[config.mk]
export PLATFORM = asap7
export DESIGN_NAME = dtw_band_shift_reg
export DESIGN_NICKNAME = d
export VERILOG_FILES = /design/src/rtl/dtw_band_shift_reg.sv
export SDC_FILE = /design/constraint.sdc
export NUM_CORES = 1
export LEC_CHECK = 0
export ABC_AREA = 0
export BUFFER_PORTS_ARGS = -buffer_cell BUFx3_ASAP7_75t_R
export CAP_MARGIN = 40
export CORE_ASPECT_RATIO = 1.75
export CORE_MARGIN = 1
export CORE_UTILIZATION = 55
export CORNER = TC
export DETAILED_ROUTE_END_ITERATION = 12
export PLACE_DENSITY = 0.86
export SETUP_SLACK_MARGIN = 30.0
export SLEW_MARGIN = 20
export SYNTH_ARGS = -nofsm -noshare
export SYNTH_HDL_FRONTEND = slang
export SYNTH_SLANG_ARGS = --single-unit
[constraint.sdc]
# times in ps, capacitances in fF
create_clock -name clk -period 263 [get_ports clk]
set_input_delay 52.6 -clock clk [delete_from_list [all_inputs] [get_ports clk]]
set_output_delay 52.6 -clock clk [all_outputs]
set_load 5 [all_outputs]
[src/rtl/dtw_band_shift_reg.sv]
// Band-delay line between adjacent DTW cells: R+1 stages of cost words with
// per-stage valid bits, push/drain/clear control and a running fill count.
module dtw_band_shift_reg #(
    parameter int              WIDTH    = 8,
    parameter int              R        = 2,
    parameter logic [WIDTH-1:0] FILL_VAL = {WIDTH{1'b1}}
) (
    input  logic                     clk,
    input  logic                     rst_n,
    input  logic                     clr,
    input  logic                     in_valid,
    input  logic [WIDTH-1:0]         in_data,
    input  logic                     drain,
    output logic [WIDTH-1:0]         last,
    output logic [WIDTH-1:0]         band,
    output logic [WIDTH-1:0]         out,
    output logic [(R+1)*WIDTH-1:0]   taps,
    output logic [R:0]               tap_valid,
    output logic                     out_valid,
    output logic [$clog2(R+2)-1:0]   fill_cnt,
    output logic                     primed
);

    localparam int CW = $clog2(R+2);

    logic [WIDTH-1:0] sreg_q [0:R];
    logic [WIDTH-1:0] sreg_d [0:R];
    logic             vld_q  [0:R];
    logic             vld_d  [0:R];
    logic [CW-1:0]    fill_cnt_q, fill_cnt_d;
    logic             primed_q, primed_d;

    logic             shift;
    logic [WIDTH-1:0] head_data;
    logic             head_vld;

    // A drain is just a push of a bubble; push wins when both are requested.
    always_comb begin
        shift     = in_valid | drain;
        head_data = in_valid ? in_data : FILL_VAL;
        head_vld  = in_valid;
    end

    for (genvar g = 0; g <= R; g++) begin : g_stage
        logic [WIDTH-1:0] src_data;
        logic             src_vld;
        logic [WIDTH-1:0] nxt_data;
        logic             nxt_vld;

        if (g == 0) begin : g_head
            assign src_data = head_data;
            assign src_vld  = head_vld;
        end else begin : g_tail
            assign src_data = sreg_q[g-1];
            assign src_vld  = vld_q[g-1];
        end

        always_comb begin
            nxt_data = sreg_q[g];
            nxt_vld  = vld_q[g];
            if (clr) begin
                nxt_data = FILL_VAL;
                nxt_vld  = 1'b0;
            end else if (shift) begin
                nxt_data = src_data;
                nxt_vld  = src_vld;
            end
        end

        assign sreg_d[g] = nxt_data;
        assign vld_d[g]  = nxt_vld;

        assign taps[g*WIDTH +: WIDTH] = sreg_q[g];
        assign tap_valid[g]           = vld_q[g];
    end

    // Count tracks popcount(vld): only the word entering and the word leaving
    // stage R can change it.
    always_comb begin
        fill_cnt_d = fill_cnt_q;
        if (clr) begin
            fill_cnt_d = '0;
        end else if (in_valid) begin
            if (!vld_q[R]) fill_cnt_d = fill_cnt_q + CW'(1);
        end else if (drain) begin
            if (vld_q[R]) fill_cnt_d = fill_cnt_q - CW'(1);
        end
        primed_d = (fill_cnt_d == CW'(R+1));
    end

    always_ff @(posedge clk or negedge rst_n) begin
        if (!rst_n) begin
            for (int i = 0; i <= R; i++) begin
                sreg_q[i] <= FILL_VAL;
                vld_q[i]  <= 1'b0;
            end
            fill_cnt_q <= '0;
            primed_q   <= 1'b0;
        end else begin
            for (int i = 0; i <= R; i++) begin
                sreg_q[i] <= sreg_d[i];
                vld_q[i]  <= vld_d[i];
            end
            fill_cnt_q <= fill_cnt_d;
            primed_q   <= primed_d;
        end
    end

    assign last      = sreg_q[0];
    assign band      = sreg_q[R-1];
    assign out       = sreg_q[R];
    assign out_valid = vld_q[R];
    assign fill_cnt  = fill_cnt_q;
    assign primed    = primed_q;

endmodule

[asap7_excerpts/config.mk]
# From asap7/config.mk (excerpt)
# A value set with ?= is a default, which the design's own settings replace.
export DONT_USE_CELLS          = *x1p*_ASAP7* *xp*_ASAP7*
export DONT_USE_CELLS          += SDF* ICG*
export PLACE_DENSITY ?= 0.60
export MIN_ROUTING_LAYER       ?= M2
export MIN_CLK_ROUTING_LAYER   ?= M4
export MAX_ROUTING_LAYER       ?= M7
[asap7_excerpts/tech.lef]
# From asap7/lef/asap7_tech_1x_201209.lef (excerpt)
LAYER M2
  TYPE ROUTING ;
  DIRECTION HORIZONTAL ;
  WIDTH 0.018 ;
  PITCH 0.045 0.036 ;
END M2
LAYER M3
  TYPE ROUTING ;
  DIRECTION VERTICAL ;
  PITCH 0.036 ;
  WIDTH 0.018 ;
END M3
LAYER M4
  TYPE ROUTING ;
  DIRECTION HORIZONTAL ;
  PITCH 0.048 ;
  WIDTH 0.024 ;
END M4
LAYER M5
  TYPE ROUTING ;
  DIRECTION VERTICAL ;
  PITCH 0.048 ;
  WIDTH 0.024 ;
END M5
LAYER M6
  TYPE ROUTING ;
  DIRECTION HORIZONTAL ;
  PITCH 0.064 ;
  WIDTH 0.032 ;
END M6
LAYER M7
  TYPE ROUTING ;
  DIRECTION VERTICAL ;
  PITCH 0.064 ;
  WIDTH 0.032 ;
  TYPE ROUTING ;
  DIRECTION VERTICAL ;
END M7
# From asap7/lef/asap7sc7p5t_28_R_1x_220121a.lef (excerpt)
SITE asap7sc7p5t
  CLASS CORE ;
  SIZE 0.054 BY 0.270 ;
END asap7sc7p5t
[asap7_excerpts/setRC.tcl]
# From asap7/setRC.tcl (excerpt)
# Resistance in kohm and capacitance in fF, per um of wire. Final timing uses extracted values instead.
set_layer_rc -layer M2 -resistance 4.62311E-02 -capacitance 1.84542E-01
set_layer_rc -layer M3 -resistance 3.63251E-02 -capacitance 1.53955E-01
set_layer_rc -layer M4 -resistance 2.03083E-02 -capacitance 1.89434E-01
set_layer_rc -layer M5 -resistance 1.93005E-02 -capacitance 1.71593E-01
set_layer_rc -layer M6 -resistance 1.18619E-02 -capacitance 1.76146E-01
set_layer_rc -layer M7 -resistance 1.25311E-02 -capacitance 1.47030E-01
set_wire_rc -signal -resistance 3.23151E-02 -capacitance 1.73323E-01
set_wire_rc -clock -resistance 5.13971E-02 -capacitance 1.44549E-01
[asap7_excerpts/cells.lib]
/* Parts of the Liberty data used for synthesis and timing (excerpt, values as in the source).
   Cells: for some kinds of gate, the type with the most instances after synthesis of run 1. It also
   covers part of the worst setup path after layout of run 1. Some of that path's arcs have their
   delay table, in full. Units and nominal conditions, the same in each file, are given once. Other
   cells, attributes and tables are omitted. */
/* asap7/lib/NLDM/asap7sc7p5t_INVBUF_RVT_TT_nldm_220122.lib.gz */
library (asap7sc7p5t_INVBUF_RVT_TT_nldm_211120) {
  delay_model : table_lookup;
  capacitive_load_unit (1,ff);
  leakage_power_unit : "1pW";
  time_unit : "1ps";
  voltage_unit : "1V";
  input_threshold_pct_fall : 50;
  input_threshold_pct_rise : 50;
  nom_temperature : 25;
  nom_voltage : 0.7;
  output_threshold_pct_fall : 50;
  output_threshold_pct_rise : 50;
  slew_lower_threshold_pct_fall : 10;
  slew_lower_threshold_pct_rise : 10;
  slew_upper_threshold_pct_fall : 90;
  slew_upper_threshold_pct_rise : 90;
  operating_conditions (PVT_0P7V_25C) {
    process : 1;
    temperature : 25;
    voltage : 0.7;
  }
  lu_table_template (delay_template_7x7_x1) {
    variable_1 : input_net_transition;
    variable_2 : total_output_net_capacitance;
  }
  cell (BUFx2_ASAP7_75t_R) {
    area : 0.0729;
    leakage_power () {
      value : 136.426;
    }
    pin (Y) {
      direction : output;
      function : "A";
    }
    pin (A) {
      direction : input;
      capacitance : 0.534279;
      rise_capacitance : 0.534279;
      fall_capacitance : 0.53423;
    }
  }
  cell (BUFx3_ASAP7_75t_R) {
    area : 0.08748;
    pin (Y) {
      direction : output;
      function : "A";
      timing () {
        related_pin : "A";
        timing_sense : positive_unate;
        timing_type : combinational;
        cell_rise (delay_template_7x7_x1) {
          index_1 ("5, 10, 20, 40, 80, 160, 320");
          index_2 ("1.44, 2.88, 5.76, 11.52, 23.04, 46.08, 92.16");
          values ( \
            "15.3359, 17.743, 21.9643, 29.8402, 45.2127, 75.7325, 136.685", \
            "17.108, 19.5031, 23.7218, 31.6066, 46.9681, 77.5072, 138.462", \
            "20.3993, 22.7706, 26.961, 34.7612, 50.1283, 80.6707, 141.619", \
            "25.6271, 28.069, 32.3295, 40.228, 55.5787, 85.9752, 146.954", \
            "32.6833, 35.2581, 39.5581, 47.4627, 62.842, 93.3083, 154.336", \
            "41.9449, 44.8229, 49.3642, 57.2867, 72.6131, 103.187, 164.469", \
            "53.6869, 56.99, 62.0785, 70.2437, 85.4655, 115.86, 176.886" \
          );
        }
      }
    }
    pin (A) {
      direction : input;
      capacitance : 0.62959;
      rise_capacitance : 0.62959;
      fall_capacitance : 0.629566;
    }
  }
  cell (INVx1_ASAP7_75t_R) {
    area : 0.04374;
    pin (Y) {
      direction : output;
      function : "!A";
      timing () {
        related_pin : "A";
        timing_sense : negative_unate;
        timing_type : combinational;
        cell_rise (delay_template_7x7_x1) {
          index_1 ("5, 10, 20, 40, 80, 160, 320");
          index_2 ("0.72, 1.44, 2.88, 5.76, 11.52, 23.04, 46.08");
          values ( \
            "6.90715, 9.84125, 15.5755, 26.9756, 49.6911, 95.0852, 185.841", \
            "8.69936, 11.6159, 17.3129, 28.738, 51.4415, 96.774, 187.526", \
            "11.5932, 15.2686, 21.1646, 32.4575, 55.0418, 100.506, 191.151", \
            "15.6899, 20.6986, 28.2361, 39.9619, 62.513, 107.798, 198.791", \
            "21.0838, 28.1233, 38.7407, 54.3196, 77.9532, 123.03, 213.516", \
            "28.5652, 38.3047, 53.061, 74.7708, 106.1, 154.007, 243.749", \
            "38.8422, 52.0426, 72.259, 102.852, 146.785, 210.057, 305.864" \
          );
        }
      }
    }
    pin (A) {
      direction : input;
      capacitance : 0.619928;
      rise_capacitance : 0.619928;
      fall_capacitance : 0.619647;
    }
  }
}
/* asap7/lib/NLDM/asap7sc7p5t_SEQ_RVT_TT_nldm_220123.lib */
library (asap7sc7p5t_SEQ_RVT_TT_nldm_220123) {
  lu_table_template (delay_template_7x7) {
    variable_1 : input_net_transition;
    variable_2 : total_output_net_capacitance;
  }
  cell (DFFASRHQNx1_ASAP7_75t_R) {
    area : 0.37908;
    leakage_power () {
      value : 288.555;
    }
    pin (QN) {
      direction : output;
      function : "IQN";
      timing () {
        related_pin : "CLK";
        timing_sense : non_unate;
        timing_type : rising_edge;
        cell_fall (delay_template_7x7) {
          index_1 ("5, 10, 20, 40, 80, 160, 320");
          index_2 ("0.72, 1.44, 2.88, 5.76, 11.52, 23.04, 46.08");
          values ( \
            "52.3163, 58.133, 67.2161, 80.6453, 102.26, 141.037, 216.121", \
            "54.0278, 59.8579, 68.9454, 82.3745, 103.994, 142.767, 217.848", \
            "57.3852, 63.2169, 72.3062, 85.7377, 107.359, 146.133, 221.215", \
            "63.0432, 68.8819, 77.9739, 91.4094, 113.046, 151.79, 226.828", \
            "71.2421, 77.1001, 86.1947, 99.6339, 121.274, 160.028, 235.072", \
            "82.509, 88.3227, 97.4044, 110.844, 132.466, 171.227, 246.26", \
            "97.6352, 103.419, 112.47, 125.896, 147.549, 186.348, 261.403" \
          );
        }
      }
    }
    pin (CLK) {
      direction : input;
      capacitance : 0.462899;
      rise_capacitance : 0.462899;
      fall_capacitance : 0.461096;
    }
    pin (D) {
      direction : input;
      capacitance : 0.561679;
      rise_capacitance : 0.561679;
      fall_capacitance : 0.558755;
    }
    pin (RESETN) {
      direction : input;
      capacitance : 0.73979;
      rise_capacitance : 0.73979;
      fall_capacitance : 0.737324;
    }
    pin (SETN) {
      direction : input;
      capacitance : 1.07945;
      rise_capacitance : 1.07724;
      fall_capacitance : 1.07945;
    }
    ff (IQN,IQNN) {
      clear : "!SETN";
      clocked_on : "CLK";
      next_state : "!D";
      preset : "!RESETN";
    }
  }
}
/* asap7/lib/NLDM/asap7sc7p5t_SIMPLE_RVT_TT_nldm_211120.lib.gz */
library (asap7sc7p5t_SIMPLE_RVT_TT_nldm_211120) {
  cell (NAND2x1_ASAP7_75t_R) {
    area : 0.08748;
    leakage_power () {
      value : 91.2355;
    }
    pin (Y) {
      direction : output;
      function : "(!A) + (!B)";
    }
    pin (A) {
      direction : input;
      capacitance : 0.990183;
      rise_capacitance : 0.990183;
      fall_capacitance : 0.953971;
    }
    pin (B) {
      direction : input;
      capacitance : 0.990331;
      rise_capacitance : 0.988843;
      fall_capacitance : 0.990331;
    }
  }
}
Use of the excerpt's cells after synthesis of run 1
Instances and area
  NAND2x1: count 36, total area 3.149 sq um
  BUFx2: count 32, total area 2.333 sq um
  DFFASRHQNx1: count 30, total area 11.372 sq um
  INVx1: count 29, total area 1.268 sq um
  BUFx3: count 4, total area 0.350 sq um
  other types (18): count 66, total area 6.474 sq um
  total: count 197, total area 24.946 sq um

Cell delays on the worst setup path of the routed design of run 1
With extracted wires. A load is pins plus wire; the timer also models wire resistance, so a delay can differ from the table's value at that load.
Launch
  path kind: reg-to-output
  launch clock arrival: 50.3 ps
Arcs
  DFFASRHQNx1: arc CLK -> QN, transitions rise -> fall, wire delay to the input 0.0 ps, input transition 29.1 ps, fanout 3, output load 3.08 fF, cell delay 75.7 ps, output arrival 126.0 ps
  INVx1: arc A -> Y, transitions fall -> rise, wire delay to the input 0.2 ps, input transition 39.9 ps, fanout 2, output load 1.33 fF, cell delay 19.8 ps, output arrival 146.0 ps
  BUFx3: arc A -> Y, transitions rise -> rise, wire delay to the input 0.1 ps, input transition 22.3 ps, fanout 1, output load 5.14 fF, cell delay 26.5 ps, output arrival 172.5 ps
End of the path
  arrival: 173.0 ps
  required time: 210.4 ps
  setup slack: 37.4 ps

==> reports/qor.yml, run 1 <==
outcome:
  status: "finished, final reports clean"
logic_synthesis:
  ys_top_cells_by_count: "NAND2x1 (36), BUFx2 (32), DFFASRHQNx1 (30)"
  synthMostInstantiatedCell: "NAND2x1"
  synthTopCellsByArea: "DFFASRHQNx1 (46%), NAND2x1 (13%), BUFx2 (9.4%)"
  synth_flop_cell: "DFFASRHQNx1"
  ys_seq_elements: 30
  synthCells: 197
  yosysUniqueCellTypes: 23
  yosysTopAreaCell: "DFFASRHQNx1"
  yosysWarnings: 1
  yosysSeqAreaShare_pct: 45.59
  synth_top_cell_area_share_pct: 45.59
  syn_area_per_cell_um2: 0.1266
  netlist_area_um2: 24.95
  async_flop_share_pct: 100.0
clock_network:
  htreeDepth: 2
  holdBufCountCts: 0
  cts_tree: "built"
  cts_max_path_buffers: 2
  cts-buffers-inserted: 5
  cts_resized: 0
  cts-root-buf: "BUFx2"
  clock_latency_ps: 50
  clkSinkCount: 30
  path_clk_slew_ps: 29
finish:
  drive_gt1_share_pct: 40.74
  syn_to_final_growth_pct: 29.17
  layout.nets: 282
  fill_cells: 244
  multi_input_comb_area_um2: 8.821
  regArea_um2: 11.37
  final_cells: 334
  antenna-diode-count: 0
grt:
  grt_pass1_wl_um: 751
  grt_usage_pct: 7.525
  grt_max_degree: 31
  grt_pass1_vias: 1683
  grt_overflow: 0
routing:
  antenna_left: 0
  wl_m4_um: 54
  dr_wl_m3_um: 229
  routed.top_layer: "M5"
  drc: 0
  viasPerCell: 5.263
  drt_iter0_markers: 42
  first_pass_iters: 2
  wl_m2_um: 143
  wl_um: 459
  vias: 1758
  routedWlPerCell_um: 1.374
power_and_ir_drop:
  power.density_nw_per_um2: 9032
  p_clk_share_pct: 33.0
  p_int_mw: 0.1972
  swShare_pct: 32.24
  ir_drop_mv: 4.233
  seqPwrFrac_pct: 42.0
  combPwrFrac_pct: 25.1
  power.switching_mw: 0.09384
  power_leakage_nw: 29.03
placement:
  io_buffers: 67
  placed_cells: 319
  dp_hpwl_um: 345.8
  gp_congestion: 0.5062
hold_path:
  hold_path.class: "input pin to async pin"
timing:
  fin_setup_tns_ps: 0
  period_needed_ps: 225.6
  finalSetupViolations: 0
  rsz0062_at_grt: "no"
  drv_slew: 0
  fin_skew_ps: 4.253
  slew_headroom_pct: 64.49
  fmax_mhz: 4433
  post-route-period-util_pct: 85.78
  hold_viol_final: 0
  worstMarginPinSlew_ps: 113.6
worst_setup_path:
  slowest_stage: "DFFASRHQNx1"
  cp_num_buf_inv: 2
  cp.required_ps: 210
  crit_path_start_kind: "flop"
  critPathTopFamily: "flip-flops"
  critical_path.max_stage_delay_ps: 76
  endpoint_kind: "primary output"
  critPathMaxFanout: 3
  crit_arrival_ps: 173
  path_cells: "INVx1 > BUFx3"
  critical_path_class: "flop to primary output"
die:
  num_rows: 32
  die_w_um: 7.091
  dieArea_um2: 77.36
  core_um2: 43.39
  die_y_um: 10.91
  start_util_pct: 57.49
  ios: 68
job:
  maxCapViolCount: 0
## path summary, 6_finish.rpt
| path | from | end | slack, ps | cells past startpoint |
|---|---|---|---|---|
| worst max-delay path | band[6]$_DFFE_PN1P_ | taps[14] | 37 | 2 |
| worst min-delay path | rst_n | fill_cnt[0]$_DFF_PN0_ | 15 | 1 |
| worst max register to register | out_valid$_DFFE_PN0P_ | fill_cnt[1]$_DFF_PN0_ | 68 | 4 |
| worst min register to register | last[5]$_DFFE_PN1P_ | band[5]$_DFFE_PN1P_ | 71 | 2 |
| max in group asynchronous | rst_n | out[0]$_DFFE_PN1P_ | 188 | 1 |
| min in group clk | clr | fill_cnt[1]$_DFF_PN0_ | 35 | 2 |
## timing repair
| item | CTS | global route |
|---|---|---|
| endpoints found under the setup margin | 3 | 6 |
| pin swaps | 0 | 0 |
| cloned | 0 | 0 |
| setup buffers | 2 | 5 |
## logic make-up (layout without fill, tap and decap cells)
family                 after synthesis  count (layout)  synth area share (%)
buffers and inverters               71             115                 18.88
AND/OR/NAND/NOR                     60              60                 21.10
AO/OA/AOI/OAI                       34              34                 13.56
flip-flops                          30              30                 45.59
other                                1              30                0.1753
XOR/XNOR                             1               1                0.7013
## per-stage QoR
stage | util (%) | cell area (um2) | hold WS [ps] | power [mW] | worst slack [ps]
4_1_cts | 73.25 | 31.78 | 14.03 | 0.2912 | 34.26
6_report | 74.26 | 32.22 | 14.64 | 0.2910 | 37.40
5_1_grt | 74.26 | 32.22 | 15.64 | 0.2999 | 31.20
3_5_place_dp | 70.97 | 30.79 | 71.96 | 0.1964 | 42.72
2_1_floorplan | - | 26.21 | 25.93 | 0.1802 | 71.65
3_3_place_gp | 70.97 | 30.79 | 71.85 | 0.1957 | 45.91
## registers in the layout, summed over array words and instances, names as in the netlist
name / cells
band: 8
last: 8
out: 8
fill_cnt: 2
g_stage.src_vld: 2
out_valid: 1
primed: 1
## final cells by class
class	instances	share of cell area, %
tie cells	30	4.072
multi-input cells	95	27.38
flip-flops and latches	30	35.29
inverters	32	4.570
well taps	64	5.792
clock buffers	8	2.534
repair buffers	75	20.36
## cells in the final DEF (no fill, tap or decap), drive strengths merged
master | netlist | routed
OR2 | 9 | 9
OAI21 | 1 | 1
NOR2 | 3 | 3
BUF | 39 | 83
AND3 | 2 | 2
AND4 | 1 | 1
OA21 | 2 | 2
AOI21 | 2 | 2
OR3 | 9 | 9
XNOR2 | 1 | 1
DFFASRHQN | 30 | 30
OA211 | 3 | 3
NAND2 | 36 | 36
INV | 32 | 32
AO21 | 25 | 25
AO221 | 1 | 1
TIEHI | 1 | 30
## routing by layer
layer / GRT usage, % / up-vias
M6: 0 / 0
M7: 0 / -
M1: - / 682
M5: 4.754 / 0
M3: 14.73 / 134
M2: 14.13 / 909
M4: 3.424 / 33
## worst reg2reg max path, stage delays in order, from the launching register on
cell and delay, ps:
DFFASRHQNx1 74, BUFx3 34, AND3x1 23, OR3x1 32, AOI21x1 13
## power by group through the flow
stage               Sequential (mW)  Combinational (mW)  Clock [mW]
global route                  0.122              0.0763       0.101
global placement              0.127              0.0683           0
CTS                           0.122              0.0715      0.0972
floorplan                     0.125              0.0551           0
finish                        0.122              0.0729      0.0959
detailed placement            0.127              0.0689           0
Power figures use the tool's default switching activity.
==> inputs of run 2 (changes only) <==
--- a/config.mk
+++ b/config.mk
@@ -8,12 +8,14 @@
 export ABC_AREA = 0
 export BUFFER_PORTS_ARGS = -buffer_cell BUFx3_ASAP7_75t_R
 export CAP_MARGIN = 40
+export CELL_PAD_IN_SITES_DETAIL_PLACEMENT = 1
+export CELL_PAD_IN_SITES_GLOBAL_PLACEMENT = 1
 export CORE_ASPECT_RATIO = 1.75
 export CORE_MARGIN = 1
-export CORE_UTILIZATION = 55
+export CORE_UTILIZATION = 42
 export CORNER = TC
 export DETAILED_ROUTE_END_ITERATION = 12
-export PLACE_DENSITY = 0.86
+export PLACE_DENSITY_LB_ADDON = 0.1
 export SETUP_SLACK_MARGIN = 30.0
 export SLEW_MARGIN = 20
 export SYNTH_ARGS = -nofsm -noshare
==> run 2 against run 1 <==
  * Power rose by 1.9%
  * Non-clock buffer count rose by 3
  * Count of clock-buffer cells in the layout fell by 1
  * Worst hold slack got worse by 6.4 ps
  * Core utilization fell by 17 points
  * Clock power rose by 5%
  * Maximum frequency fell by 0.26%
  * Register-to-register slack got worse by 4 ps
  * Cell count rose by 3.9%
  * Worst setup slack got worse by 0.60 ps
  * Flip-flop and latch count did not move
  * Global-route usage fell by 0.97 points
  * Critical endpoint is now fill_cnt[1]
  * Largest power group unchanged
  * Highest routed layer unchanged
==> reports/qor.yml, run 2 (synthesis results as in run 1) <==
outcome:
  status: "finished, final reports clean"
die:
  die_y_um: 12.19  # +12%
  num_rows: 37  # +16%
  die_w_um: 7.825  # +10%
  core_um2: 57.72  # +33%
  ios: 68  # unchanged
  start_util_pct: 43.22  # -14 points
  dieArea_um2: 95.42  # +23%
clock_network:
  cts_resized: 0  # unchanged
  holdBufCountCts: 0  # unchanged
  cts_tree: "built"
  clkSinkCount: 30  # unchanged
  cts_max_path_buffers: 2  # unchanged
  cts-root-buf: "BUFx2"
  cts-buffers-inserted: 5  # unchanged
  path_clk_slew_ps: 32  # +3 ps
  clock_latency_ps: 52  # +2 ps
  htreeDepth: 2  # unchanged
worst_setup_path:
  startpoint: "fill_cnt[1]$_DFF_PN0_"
  critPathMaxFanout: 3  # unchanged
  r2r_cells: 4  # unchanged
  cp.required_ps: 210  # about the same
  crit_path_start_kind: "flop"
  r2r_end: "fill_cnt[0]$_DFF_PN0_"
  rrSetupSlack_ps: 64  # -4 ps
  crit_path_end: "fill_cnt[1]"
  critical_path_class: "flop to primary output"
  crit_arrival_ps: 174  # about the same
  endpoint_kind: "primary output"
  reg2reg_from: "out_valid$_DFFE_PN0P_"
timing:
  fin_setup_tns_ps: 0  # unchanged
  period_needed_ps: 226.2  # +0.5991 ps
  fin_skew_ps: 4.661  # +0.4073 ps
  hold_viol_final: 0  # unchanged
  post-route-period-util_pct: 86.01  # +0.23 points
  fmax_mhz: 4421  # -0.26%
  worstMarginPinSlew_ps: 115.2  # +1.559 ps
  drv_slew: 0  # unchanged
  finalSetupViolations: 0  # unchanged
  slew_headroom_pct: 64.00  # -0.49 points
  rsz0062_at_grt: "yes"
grt:
  grt_pass1_wl_um: 800  # +6.5%
  grt_usage_pct: 6.554  # -0.97 points
  grt_pass1_vias: 1784  # +6.0%
  grt_max_degree: 31  # unchanged
  grt_overflow: 0  # unchanged
finish:
  fin_area_um2: 32.81  # +1.8%
  final_common_cell: "BUFx3"
  fill_cells: 462  # +89%
  antenna-diode-count: 0  # unchanged
  syn_to_final_growth_pct: 31.50
  layout.nets: 285  # +1.1%
  layout_common_cells: "BUFx3 (78), NAND2x1 (36), DFFASRHQNx1 (30), TIEHIx1 (30), INVx1 (29)"
  drive_gt1_share_pct: 41.39  # +0.65 points
  utilization_pct: 56.83  # -17 points
hold_path:
  hold_path.class: "input pin to async pin"
routing:
  viasPerCell: 4.899  # -6.9%
  routedWlPerCell_um: 1.395  # +1.5%
  drc: 0  # unchanged
  drt_iter0_markers: 19  # -55%
  antenna_left: 0  # unchanged
  vias: 1700  # -3.3%
  first_pass_iters: 3  # +1
  wl_um: 484  # +5.4%
placement:
  place_area_um2: 31.08  # +0.95%
  dp_hpwl_um: 367.1  # +6.2%
  gp_congestion: 0.5187  # +2.5%
  io_buffers: 67  # unchanged
power_and_ir_drop:
  ir_drop_mv: 3.693  # -13%
  power_leakage_nw: 29.64  # +2.1%
  power.density_nw_per_um2: 9038  # about the same
job:
  maxCapViolCount: 0  # unchanged
run 2: cell types whose count changed in the layout (fill, tap and decap cells not counted), sizes merged:
| cell | change |
|---|---|
| BUF | +2 |
| INV | +1 |
run 2: cell type report:
type	instances	area, um2	area share, %
clock inverters	1	0.07290	0.2222
well taps	74	2.158	6.578
flip-flops and latches	30	11.37	34.67
tie cells	30	1.312	4.000
clock buffers	7	0.7727	2.356
repair buffers	78	6.823	20.80
inverters	32	1.473	4.489
multi-input cells	95	8.821	26.89
run 2: worst max-delay path, cell delays in order, from the launching register on:
cell	delay [ps]
DFFASRHQNx1	75
INVx1	20
BUFx3	26
run 2: worst min path at each step:
stage,endpoint,slack [ps]
global placement,out_valid$_DFFE_PN0P_,71
finish,g_stage[2].src_vld$_DFFE_PN0P_,8
floorplan,band[0]$_DFFE_PN1P_,26
global route,primed$_DFF_PN0_,5
detailed placement,g_stage[2].src_vld$_DFFE_PN0P_,71
CTS,g_stage[2].src_vld$_DFFE_PN0P_,9
run 2: metrics by stage:
step	power (mW)	hold WS, ps	setup WS, ps	std cells
after floorplan	0.1802	25.93	71.65	226
after global placement	0.1960	71.05	51.68	329
after detailed placement	0.1967	70.88	50.15	329
after CTS	0.2964	8.799	30.95	339
after global routing	0.3057	4.686	28.82	347
final	0.2965	8.251	36.80	347
run 2: what timing repair did:
| action | in CTS | in global routing |
|---|---|---|
| pin swaps | 0 | 0 |
| setup buffers | 2 | 8 |
| endpoints found under the setup margin | 3 | 12 |
run 2: report_power, final:
group / leakage (nW) / total, mW / switching, mW / internal (mW)
combinational: 22.8 / 0.0737 / 0.0449 / 0.0287
clock: 1.03 / 0.101 / 0.0485 / 0.0525
sequential: 5.84 / 0.122 / 0.00436 / 0.117
run 2: metal layers:
metal,vias to the layer above,global-route usage (%),routed length [um]
M1,688,-,-
M2,872,12.92,163
M3,111,13.21,243
M4,29,3.484,52
M5,0,2.682,24
M6,0,0,0
M7,-,0,0
==> inputs of run 3 (changes only) <==
==> constraint.sdc (replaced) <==
# times in ps, capacitances in fF
create_clock -name clk -period 263 [get_ports clk]
set_input_delay 26.3 -clock clk [delete_from_list [all_inputs] [get_ports clk]]
set_output_delay 26.3 -clock clk [all_outputs]
set_load 5 [all_outputs]
==> run 3 against run 2 <==
  * Clock skew is 1.0 ps lower
  * Worst hold slack worse by 2.6 ps
  * Global-route usage is 0.098 points higher
  * Register-to-register slack hardly changed
  * Clock power hardly changed
  * Cell count is 2.3% lower
  * Flip-flop and latch count stayed put
  * Routed wire length is 0.41% lower
  * Sequential share of layout area is 0.82 points higher
  * Sequential power hardly changed
  * Power is 1.8% lower
  * Via count is 2.6% higher
  * Critical path type unchanged
  * Largest cell class unchanged
  * Highest routed layer unchanged
==> reports/qor.yml, run 3 (synthesis results as in run 1) <==
worst_setup_path:
  critPathMaxFanout: 7  # +4
  endpoint_kind: "primary output"
  crit_arrival_ps: 190  # +16 ps
  critical_path_class: "flop to primary output"
  cp.required_ps: 237  # +26 ps
  crit_path_start_kind: "flop"
die:
  start_util_pct: 43.22  # unchanged
  num_rows: 37  # unchanged
  core_um2: 57.72  # unchanged
  die_y_um: 12.19  # unchanged
  ios: 68  # unchanged
  dieArea_um2: 95.42  # unchanged
  die_w_um: 7.825  # unchanged
routing:
  routedWlPerCell_um: 1.422  # +1.9%
  wl_m4_um: 57  # +9.6%
  vias: 1745  # +2.6%
  antenna_left: 0  # unchanged
  routed.top_layer: "M5"
  drc: 0  # unchanged
  wl_m2_um: 158  # -3.1%
  viasPerCell: 5.147  # +5.1%
  wl_um: 482  # -0.41%
  first_pass_iters: 2  # -1
  drt_iter0_markers: 37  # +18
  dr_wl_m3_um: 238  # -2.1%
finish:
  layout_common_cells: "BUFx3 (68), NAND2x1 (36), DFFASRHQNx1 (30), TIEHIx1 (30), INVx1 (29)"
  fin_area_um2: 32.05  # -2.3%
  drive_gt1_share_pct: 39.62  # -1.8 points
  syn_to_final_growth_pct: 28.46
  layout.nets: 277  # -2.8%
  utilization_pct: 55.52  # -1.3 points
  antenna-diode-count: 0  # unchanged
  fill_cells: 455  # -1.5%
  final_common_cell: "BUFx3"
clock_network:
  cts_tree: "built"
  cts_max_path_buffers: 2  # unchanged
  cts_resized: 0  # unchanged
  path_clk_slew_ps: 29  # -3 ps
  cts_setup_buffers: 0  # -2
  htreeDepth: 2  # unchanged
  clock_latency_ps: 51  # about the same
  clkSinkCount: 30  # unchanged
  cts-buffers-inserted: 5  # unchanged
  cts-root-buf: "BUFx2"
placement:
  place_area_um2: 31.08  # unchanged
  post-place-ws_ps: 64.42  # +14.27 ps
  gp_congestion: 0.5118  # -1.3%
  io_buffers: 67  # unchanged
  dp_hpwl_um: 371.9  # +1.3%
power_and_ir_drop:
  power.density_nw_per_um2: 9082  # +0.49%
  power_leakage_nw: 27.99  # -5.6%
  ir_drop_mv: 3.636  # -1.5%
timing:
  worstMarginPinSlew_ps: 116.8  # +1.615 ps
  period_needed_ps: 215.9  # -10.33 ps
  fin_skew_ps: 3.641  # -1.020 ps
  slew_headroom_pct: 63.50  # -0.50 points
  rsz0062_at_grt: "no"
  fin_setup_tns_ps: 0  # unchanged
  post-route-period-util_pct: 82.08  # -3.9 points
  drv_slew: 0  # unchanged
  fmax_mhz: 4632  # +4.8%
  worst_slack_ps: 47.13  # +10.33 ps
  hold_viol_final: 0  # unchanged
  finalSetupViolations: 0  # unchanged
grt:
  grt_pass1_wl_um: 809  # +1.1%
  grt_overflow: 0  # unchanged
  grt_usage_pct: 6.652  # +0.098 points
  grt_max_degree: 31  # unchanged
  grt_pass1_vias: 1760  # -1.3%
hold_path:
  hold_path.class: "input pin to flop"
job:
  maxCapViolCount: 0  # unchanged
outcome:
  status: "finished, final reports clean"
==> run 3: changes by cell type in the layout (fill, tap and decap cells not counted) <==
cell / before / now
BUFx8: 0 / 1
BUFx2: 5 / 8
BUFx10: 2 / 1
BUFx3: 78 / 68
INVx3: 3 / 2
==> run 3: cell type report <==
type,count,area (um2),share of cell area [%]
inverters,32,1.473,4.595
clock buffers,8,0.8165,2.548
repair buffers,70,6.094,19.02
tie cells,30,1.312,4.095
multi-input cells,95,8.821,27.53
well taps,74,2.158,6.733
flip-flops and latches,30,11.37,35.49
==> run 3: timing repair <==
action                     4_1_cts  5_1_grt
hold endpoints to repair         7        5
setup endpoints to repair        0        0
hold buffers                     1        1
==> run 3: metal layers <==
| layer | vias to the layer above | GRT usage (%) |
|---|---|---|
| M7 | - | 0 |
| M6 | 0 | 0 |
| M5 | 0 | 2.898 |
| M4 | 32 | 4.109 |
| M3 | 99 | 13.66 |
| M2 | 942 | 12.08 |
| M1 | 672 | - |
==> run 3: where the power goes <==
part	switching, mW	internal, mW
logic	0.0426	0.0266
registers	0.00611	0.118
clock network	0.0467	0.0514
==> run 3: worst max-delay path, cell delays in order (launching register included) <==
cell         delay, ps
DFFASRHQNx1         93
INVx3               18
BUFx3               26
==> run 3: worst paths after layout <==
kind                                                  end             startpoint  slack (ps)  cells after the start
setup / recovery                             tap_valid[2]  out_valid$_DFFE_PN0P_          47                      2
hold / removal                      fill_cnt[1]$_DFF_PN0_                    clr           6                      2
setup reg to reg                         primed$_DFF_PN0_  out_valid$_DFFE_PN0P_          64                      3
hold reg to reg                       band[6]$_DFFE_PN1P_    last[6]$_DFFE_PN1P_          71                      2
max in group asynchronous             last[7]$_DFFE_PN1P_                  rst_n         182                      3
min in group asynchronous  g_stage[2].src_vld$_DFFE_PN0P_                  rst_n          16                      3
==> run 3: metrics by stage <==
step                hold WS, ps  std cells  power [mW]
finish                    5.617        339      0.2910
global route              4.051        339      0.3005
CTS                       1.504        338      0.2931
detailed placement        46.30        329      0.1968
global placement          45.24        329      0.1963
floorplan               -0.3676        226      0.1802
